===== config.mk =====
export PLATFORM = asap7
export DESIGN_NAME = led_blinker
export DESIGN_NICKNAME = d
export VERILOG_FILES = /design/src/rtl/led_blinker.sv
export SDC_FILE = /design/constraint.sdc
export NUM_CORES = 1
export LEC_CHECK = 0
export BUFFER_PORTS_ARGS = -buffer_cell BUFx2_ASAP7_75t_R
export CAP_MARGIN = 20
export CORE_AREA = 1 1 10.3 10.5
export CORNER = TC
export DETAILED_ROUTE_END_ITERATION = 12
export DIE_AREA = 0 0 11.3 11.5
export GPL_TIMING_DRIVEN = 0
export HOLD_SLACK_MARGIN = 15.0
export PLACE_DENSITY = 0.61
export RECOVER_POWER = 25
export SKIP_CTS_REPAIR_TIMING = 1
export SLEW_MARGIN = 40
export SYNTH_ARGS = -nofsm -noshare
export SYNTH_HDL_FRONTEND = slang
export SYNTH_SLANG_ARGS = --single-unit
export TNS_END_PERCENT = 100

===== constraint.sdc =====
# times in ps, capacitances in fF
create_clock -name clk -period 320 [get_ports clk]
set_clock_uncertainty 20 [all_clocks]
set_input_delay 0 -clock clk [delete_from_list [all_inputs] [get_ports clk]]
set_output_delay 0 -clock clk [all_outputs]
set_load 2 [all_outputs]

===== src/rtl/led_blinker.sv =====
// Turns a single-cycle request into N timed blinks with PWM dimming during ON phases.
// Reports busy while a pattern runs and a one-cycle done pulse on normal completion.
module led_blinker #(
  parameter int ON_CYCLES  = 6_250_000,
  parameter int OFF_CYCLES = 6_250_000,
  parameter int CNT_W      = 4,
  parameter int PWM_W      = 4
) (
  input  logic             clk,
  input  logic             reset,
  input  logic             trig,
  input  logic [CNT_W-1:0] count,
  input  logic [PWM_W-1:0] duty,
  output logic             led,
  output logic             busy,
  output logic             done,
  output logic [1:0]       dbg_state
);

  localparam int MAX_CYC = (ON_CYCLES > OFF_CYCLES) ? ON_CYCLES : OFF_CYCLES;
  localparam int TMR_W   = (MAX_CYC > 1) ? $clog2(MAX_CYC) : 1;

  localparam logic [TMR_W-1:0] ON_LAST  = TMR_W'(ON_CYCLES - 1);
  localparam logic [TMR_W-1:0] OFF_LAST = TMR_W'(OFF_CYCLES - 1);
  localparam logic [TMR_W-1:0] TMR_ONE  = TMR_W'(1);
  localparam logic [CNT_W-1:0] CNT_ONE  = CNT_W'(1);
  localparam logic [PWM_W-1:0] PWM_ONE  = PWM_W'(1);

  typedef enum logic [1:0] {
    IDLE = 2'd0,
    ON   = 2'd1,
    OFF  = 2'd2
  } state_t;

  state_t             state_q, state_d;
  logic [TMR_W-1:0]   timer_q, timer_d;
  logic [CNT_W-1:0]   remain_q, remain_d;
  logic [PWM_W-1:0]   duty_q, duty_d;
  logic [PWM_W-1:0]   pwm_q, pwm_d;
  logic               done_q, done_d;

  always_comb begin
    state_d  = state_q;
    timer_d  = timer_q;
    remain_d = remain_q;
    duty_d   = duty_q;
    pwm_d    = pwm_q + PWM_ONE;
    done_d   = 1'b0;

    // A request always wins, even over a natural completion on the same edge.
    if (trig && (count != '0)) begin
      state_d  = ON;
      remain_d = count;
      duty_d   = duty;
      timer_d  = '0;
    end else if (trig && (state_q != IDLE)) begin
      state_d  = IDLE;
      remain_d = '0;
      timer_d  = '0;
    end else begin
      case (state_q)
        IDLE: ;
        ON: begin
          if (timer_q == ON_LAST) begin
            state_d = OFF;
            timer_d = '0;
          end else begin
            timer_d = timer_q + TMR_ONE;
          end
        end
        OFF: begin
          if (timer_q == OFF_LAST) begin
            timer_d = '0;
            if (remain_q == CNT_ONE) begin
              state_d  = IDLE;
              remain_d = '0;
              done_d   = 1'b1;
            end else begin
              state_d  = ON;
              remain_d = remain_q - CNT_ONE;
            end
          end else begin
            timer_d = timer_q + TMR_ONE;
          end
        end
        default: state_d = IDLE;
      endcase
    end
  end

  always_ff @(posedge clk or posedge reset) begin
    if (reset) begin
      state_q  <= IDLE;
      timer_q  <= '0;
      remain_q <= '0;
      duty_q   <= '0;
      pwm_q    <= '0;
      done_q   <= 1'b0;
    end else begin
      state_q  <= state_d;
      timer_q  <= timer_d;
      remain_q <= remain_d;
      duty_q   <= duty_d;
      pwm_q    <= pwm_d;
      done_q   <= done_d;
    end
  end

  // Decoded purely from registers so there is no input-to-led path.
  assign led       = (state_q == ON) && ((&duty_q) || (pwm_q < duty_q));
  assign busy      = (state_q != IDLE);
  assign done      = done_q;
  assign dbg_state = state_q;

endmodule


Word-level counts from Yosys, hierarchy flattened

Cells that the tools add are included.

Logic and storage cells: 51
Input bits: 11
Flip-flop bits (word level): 38
Output and inout port bits: 5

Order comparisons: 1
Add/subtract/negate cells: 3
Muxes and demuxes: 20
Reduce and logical (&&, ||, !) cells: 14
Eq/ne operators: 7

Operator list:

| kind                                                | count |
|---|---|
| 2-to-1 mux 23 bit                                   | 4 |
| adder 23 x 1 -> 23 bit, second input constant       | 1 |
| equality test 23 bit, second input constant         | 1 |
| 2-to-1 mux 4 bit                                    | 5 |
| nonzero test 3 bit                                  | 3 |
| 2-to-1 mux 2 bit                                    | 4 |
| inequality test 4 bit, second input constant        | 2 |
| 2-to-1 mux 1 bit                                    | 6 |
| one-hot mux 2 bit (3 select lines)                  | 1 |
| adder 4 x 1 -> 4 bit, second input constant         | 1 |
| equality test 4 x 1 -> 1 bit, second input constant | 1 |
| less-than comparator 4 bit                          | 1 |
| AND reduction 4 bit                                 | 1 |
| nonzero test 4 bit                                  | 1 |
| subtractor 4 x 1 -> 4 bit, second input constant    | 1 |
| logical AND 1 bit                                   | 3 |
| inequality test 3 bit, second input constant        | 1 |
| AND reduction 3 bit                                 | 1 |
| equality test 2 x 1 -> 1 bit, second input constant | 1 |
| equality test 2 bit, second input constant          | 1 |
| zero test 2 bit                                     | 1 |
| AND reduction 2 bit                                 | 1 |
| nonzero test 2 bit                                  | 1 |
| OR reduction 2 bit                                  | 1 |
| logical OR 1 bit                                    | 1 |

Depth between registers and ports, before layout

Gate-level depths: netlist (run 1).

Depth after elaboration: 6
Depth in mapped cells: 8
Depth with buffers taken out: 5

Worst setup path before layout (run 1)

No wires, ideal clock.

Kind: reg2reg
Start point: register timer_q[2]
End point: register timer_q[12]
Slack: 17.3 ps
Path buffers: 1
Period minus slack after synthesis: 302.7 ps
Arrival time: 264.0 ps
Data required time: 281.3 ps
Stages on the path, launching flop included: 7
Cell sequence: DFFASRHQNx1 OR4x1 BUFx3 OR5x1 AO21x1 XOR2x2 AND2x2

Longest elaborated chain between the ends: 5
Elaborated cells on any way between the ends: 6

Ends and longest elaborated chain:

| item                                                           | RTL line | source |
|---|---|---|
| start: declaration                                             | 36       | `logic [TMR_W-1:0] timer_q, timer_d;` |
| start signal: assignment                                       | 101      | `timer_q <= timer_d;` |
| adder 23 x 1 -> 23 bit or equality test 23 bit (tied branches) | n/a      |  |
| 2-to-1 mux 23 bit (*)                                          | 64, 72   |  |
| 2-to-1 mux 23 bit (*)                                          | n/a      |  |
| 2-to-1 mux 23 bit (*)                                          | 56       | `end else if (trig && (state_q != IDLE)) begin` |
| 2-to-1 mux 23 bit (*)                                          | 51       | `if (trig && (count != '0)) begin` |

Mark *: on every way between the ends. The rest lies on a longest branch, timed or not. The select of a mux whose other input is x is not followed.
A chain may end at the register's enable or synchronous reset.

Worst setup path after layout (run 1)

Start point: register timer_q[9]
End point: register timer_q[20]

The elaborated chain is that of the path after synthesis.

==> results of run 1 <==
how the worst max path moves through the flow:
stage,start,endpoint,slack (ps),cells after the start
after global placement,timer_q[2],timer_q[12],5,6
after CTS,timer_q[0],timer_q[8],-0.5,6
final,timer_q[9],timer_q[20],4,6
after global routing,timer_q[9],timer_q[20],-0.1,6
after floorplan,timer_q[2],timer_q[12],17,6
after detailed placement,timer_q[2],timer_q[12],5,6
tightest hold or removal path, delay by kind of cell:
| family | cells | cell delay (ps) |
|---|---|---|
| compound gates | 1 | 12 |
| buf+inv | 5 | 105 |
power by group through the flow:
stage               Sequential, W   Clock, W  Combinational [W]
global route            0.0000986  0.0000960          0.0000637
CTS                     0.0000986  0.0000917          0.0000465
detailed placement       0.000102          0          0.0000463
finish                  0.0000984  0.0000896          0.0000601
global placement         0.000102          0          0.0000452
floorplan                0.000101          0          0.0000379
cell families (layout without fill, tap and decap cells):
family / Yosys count / after routing / share of synthesized area
simple gates: 93 / 93 / 0.262
compound gates: 61 / 61 / 0.194
flops: 38 / 38 / 0.433
buf+inv: 28 / 106 / 0.0517
xor+xnor: 12 / 12 / 0.0582
other cells: 1 / 38 / 0.00131
cell usage in the layout, fill, tap and decap left out, drive strengths merged:
cell type / n
AOI22: 1
OA211: 6
XOR2: 9
NOR3: 3
NAND2: 13
AND3: 14
OA21: 13
OR3: 18
DFFASRHQN: 38
AND5: 1
OR4: 15
AO22: 1
INV: 19
OAI21: 10
AND2: 14
OR2: 6
AOI211: 2
TIEHI: 38
AO221: 2
BUF: 87
AND4: 4
AO21: 24
NOR2: 3
AOI21: 2
XNOR2: 3
OR5: 2
layout make-up:
class | count | share of cell area
clock inverters | 1 | 0.00203
repair buffers | 70 | 0.123
clock buffers | 7 | 0.0173
tie cells | 38 | 0.0386
inverters | 18 | 0.0186
well taps | 68 | 0.0460
multi-input cells | 166 | 0.397
plain buffers | 10 | 0.0230
flip-flops and latches | 38 | 0.334
metal layers:
metal / vias up / track usage / share of wire
M7: - / 0 / 0
M6: 0 / 0 / 0
M5: 0 / 0.0152 / 0.016
M4: 9 / 0.0167 / 0.054
M3: 81 / 0.116 / 0.52
M2: 1404 / 0.137 / 0.41
M1: 1014 / - / -
through the flow:
stage / hold WS [ps] / cells / util / area, um2
final: 24.0 / 416 / 0.508 / 43.1
after global routing: 23.0 / 416 / 0.508 / 43.1
after CTS: -70.1 / 362 / 0.461 / 39.1
after detailed placement: -3.43 / 354 / 0.451 / 38.2
after global placement: 7.69 / 352 / 0.447 / 37.9
after floorplan: -9.33 / 270 / - / 34.9
flip-flops by register name, summed over array words and instances, names as in the netlist:
register   flops
done           1
remain_q       4
timer_q       23
dbg_state      2
duty_q         4
pwm_q          4
==> flow_summary.yaml, run 1 <==
hold_path:
  hold_depth: 6
  holdPathEnd: "dbg_state[1]"
  hold_class: "in -> reg"
  hp-start: "trig"
layout:
  multi_input_area_um2: 17.1
  antennaDiodeCount: 0
  nNetsFinal: 358
  n_fill_cell: 472
  final_layout_size_suffix_gt1_frac: 0.405
  seq_area_um2: 14.4
  areaGrowthSynthToFinish_pct: 29.4
timing:
  slew_violations: 0
  setup_violations: 0
  hold_violations: 0
  fin_ws_ps: 4.23
  fin_setup_tns_ps: 0
  slew_headroom: 0.799
  tightest_slew_ps: 64.3
  fin_crit_ps: 316
  fmax_mhz: 3170
  min_period_over_period: 0.987
clocking:
  clock_path_buffers: 2
  clkLatencyLatePin_ps: 54
  cts_root_buffer: "BUFx2"
  h-tree-depth: 2
  clock_sinks: 38
  clkTransAtPathRegs_ps: 38
  cts_buffers: 5
  cts_tree: "built"
synth:
  postSynthCellCount: 233
  synth.most_common_cell: "DFFASRHQNx1"
  ys.flop_type: "DFFASRHQNx1"
  ys_warn_count: 1
  synth_top_cell_by_area: "DFFASRHQNx1"
  async_flop_share: 1.00
  syn_avg_cell_area_um2: 0.143
  synth.area.top_cells: "DFFASRHQNx1 (43%), AO21x1 (6.0%), OR3x1 (4.7%)"
  ys_types: 31
  synth_top_area_frac: 0.433
  synth_seq_cells: 38
  synthTopCellsByCount: "DFFASRHQNx1 (38), AO21x1 (23), INVx1 (18), OR3x1 (18), OR4x1 (15)"
  netlist_area_um2: 33.3
  ys_seq_area_frac: 0.433
global_route:
  grt_max_degree: 15
  grt_remaining_overflow: 0
  grt_pass1_vias: 2059
  grt_use_total: 0.0580
  grt_pass1_wl_um: 969
critical_path:
  worstPathArrival_ps: 334
  reg2reg_depth: 6
  crit_slowest_cell: "DFFASRHQNx1"
  critPathBufInv: 1
  critPathLaunchType: "flop"
  crit_path_end_kind: "flop"
  crit_chain: "OR4x1 -> OR4x1 -> AO21x1 -> BUFx6f -> OAI21x1 -> OA211x2"
  crit_top_cell: "OR4x1"
  rr_endpoint: "timer_q[20]"
  reg2reg_slack_ps: 4
  cp.required_ps: 338
  slowest_delay_ps: 81
  critical_path_class: "reg -> reg"
  r2r_start: "timer_q[9]"
  cpLargestDelayFamily: "simple AND/OR/NAND/NOR gates"
  crit_fanout: 9
drt:
  dr_total_vias: 2508
  antenna_left: 0
  drc: 0
  wl_m4_um: 35
  wl_m2_um: 265
  wire_per_inst_um: 1.55
  drt_wl_total_um: 645
  drtPass1Iterations: 3
  vias_per_cell: 6.03
  wl_m3_um: 333
  drt-initial-drc-count: 63
floorplanning:
  ios: 16
  core_um2: 84.8
  initial_core_util: 0.393
  dieArea_um2: 130
  rows: 34
  chipHeight_um: 11.5
  dieWidth_um: 11.3
power_and_ir_drop:
  p_leak_nw: 31.8
  p_seq_frac: 0.397
  powerDensity_nw_per_um2: 5760
  total_power_w: 0.000248
  ir_drop_mv: 1.89
  pwr-share-comb: 0.242
  clkPwrFrac: 0.361
  swShare: 0.331
  p_sw_w: 0.0000821
  p_int_w: 0.000166
flow_run:
  maxCapViolCount: 0
status:
  status: "finished clean"
placed_design:
  dp_hpwl_um: 439
  gp_congestion: 0.498
  dp_slack_ps: 4.91
  io_buffers: 14
No activity file was read; power rests on OpenSTA's default activity.
==> inputs of run 2 (changes only) <==
--- a/config.mk
+++ b/config.mk
@@ -9,10 +9,10 @@
 export CAP_MARGIN = 20
 export CORE_AREA = 1 1 10.3 10.5
 export CORNER = TC
+export CTS_BUF_LIST = BUFx2_ASAP7_75t_R
 export DETAILED_ROUTE_END_ITERATION = 12
 export DIE_AREA = 0 0 11.3 11.5
 export GPL_TIMING_DRIVEN = 0
-export HOLD_SLACK_MARGIN = 15.0
 export PLACE_DENSITY = 0.61
 export RECOVER_POWER = 25
 export SKIP_CTS_REPAIR_TIMING = 1
==> flow_summary.yaml, run 2 (synthesized netlist as in run 1, its figures left out) <==
critical_path:
  critPathBufInv: 1
  rr_endpoint: "timer_q[20]"
  r2r_start: "timer_q[9]"
  critPathLaunchType: "flop"
  cp.required_ps: 338
  slowest_delay_ps: 81
  crit_chain: "OR4x1 -> OR4x1 -> AO21x1 -> BUFx6f -> OAI21x1 -> OA211x2"
  crit_top_cell: "OR4x1"
  crit_path_end_kind: "flop"
  cpLargestDelayFamily: "simple AND/OR/NAND/NOR gates"
  crit_slowest_cell: "DFFASRHQNx1"
  crit_fanout: 9
  critical_path_class: "reg -> reg"
  worstPathArrival_ps: 332
  reg2reg_slack_ps: 6
  reg2reg_depth: 6
layout:
  final_common_cell: "BUFx2"
  layout_common_cells: "BUFx2 (59), DFFASRHQNx1 (38), TIEHIx1 (38), AO21x1 (23)"
  multi_input_area_um2: 17.1
  fin_area_um2: 42.2
  seq_area_um2: 14.4
  nNetsFinal: 349
  largest_register_ffs: 23
  areaGrowthSynthToFinish_pct: 26.7
  regMostFlops: "timer_q"
  n_fill_cell: 488
  antennaDiodeCount: 0
  final_layout_size_suffix_gt1_frac: 0.386
global_route:
  grt_max_degree: 15
  grt_pass1_vias: 2065
  grt_remaining_overflow: 0
  grt_use_total: 0.0584
  grt_pass1_wl_um: 974
hold_path:
  holdPathEnd: "remain_q[3]"
  hold_depth: 5
  hp-start: "trig"
  hold_class: "in -> reg"
power_and_ir_drop:
  pwr-share-comb: 0.257
  p_int_w: 0.000142
  p_leak_nw: 31.0
  p_seq_frac: 0.438
  powerDensity_nw_per_um2: 5320
  p_sw_w: 0.0000821
  swShare: 0.366
  ir_drop_mv: 1.75
  clkPwrFrac: 0.305
clocking:
  h-tree-depth: 2
  clock_sinks: 38
  cts_tree: "built"
  cts_root_buffer: "BUFx2"
  clkLatencyLatePin_ps: 55
  clock_path_buffers: 2
  clkTransAtPathRegs_ps: 39
  cts_buffers: 5
drt:
  antenna_left: 0
  wire_per_inst_um: 1.57
  drc: 0
  vias_per_cell: 6.07
  dr_total_vias: 2472
  drt_wl_total_um: 638
  drt-initial-drc-count: 49
  drtPass1Iterations: 2
floorplanning:
  initial_core_util: 0.393
  dieArea_um2: 130
  chipHeight_um: 11.5
  ios: 16
  core_um2: 84.8
  rows: 34
  dieWidth_um: 11.3
timing:
  tightest_slew_ps: 64.2
  fin_crit_ps: 314
  setup_violations: 0
  slew_headroom: 0.799
  min_period_over_period: 0.981
  fmax_mhz: 3180
  fin_setup_tns_ps: 0
  rsz0062_at_grt: "false"
  hold_violations: 0
  slew_violations: 0
status:
  status: "finished clean"
placed_design:
  dp_hpwl_um: 439
  io_buffers: 14
  dpl_cell_area_um2: 38.2
  gp_congestion: 0.498
flow_run:
  maxCapViolCount: 0
run 2: changes by cell type in the layout (fill, tap and decap cells not counted):
cell	previous run	this run
BUFx8	1	0
INVx2	1	2
BUFx2	70	59
BUFx10	1	0
BUFx3	11	13
INVx1	17	18
run 2: worst max path at each step:
stage / from / to / slack, ps / depth (start not counted)
finish: timer_q[9] / timer_q[20] / 6 / 6
global route: timer_q[16] / timer_q[1] / 0.2 / 6
CTS: timer_q[0] / timer_q[12] / 0.7 / 6
detailed placement: timer_q[2] / timer_q[12] / 5 / 6
global placement: timer_q[2] / timer_q[12] / 5 / 6
floorplan: timer_q[2] / timer_q[12] / 17 / 6
run 2: routing by layer:
layer  GRT usage  vias to the layer above  routed length [um]
M1             -                      996                   -
M2         0.138                     1384                 268
M3         0.117                       84                 326
M4        0.0167                        8                  33
M5        0.0152                        0                  10
M6             0                        0                   0
M7             0                        -                   0
run 2: power by group through the flow:
stage	Sequential (W)	Combinational (W)	Clock, W
2_1_floorplan	0.000101	0.0000379	0
5_1_grt	0.0000986	0.0000613	0.0000747
3_5_place_dp	0.000102	0.0000463	0
6_report	0.0000984	0.0000577	0.0000685
4_1_cts	0.0000986	0.0000465	0.0000704
3_3_place_gp	0.000102	0.0000452	0
run 2: cell type report:
cell class              instances  area share
flip-flops and latches         38       0.341
repair buffers                 61       0.111
multi-input cells             166       0.406
clock inverters                 3     0.00484
tie cells                      38      0.0394
inverters                      18      0.0187
well taps                      68      0.0470
plain buffers                  10      0.0235
clock buffers                   5     0.00864
run 2: through the flow:
step           setup slack [ps]  hold WS [ps]  utilization  std cells  power [W]
4_1_cts                   0.685         -70.1        0.458        362   0.000216
5_1_grt                   0.237          1.22        0.498        407   0.000235
2_1_floorplan              17.3         -9.33            -        270   0.000139
6_report                   5.93         0.487        0.498        407   0.000225
3_3_place_gp               5.08          7.69        0.447        352   0.000147
3_5_place_dp               4.91         -3.43        0.451        354   0.000148
run 2: worst reg2reg max path: stages, from the launching register on:
cell and delay, ps:
DFFASRHQNx1 81, OR4x1 59, OR4x1 48, AO21x1 28, BUFx6f 22, OAI21x1 12, OA211x2 28
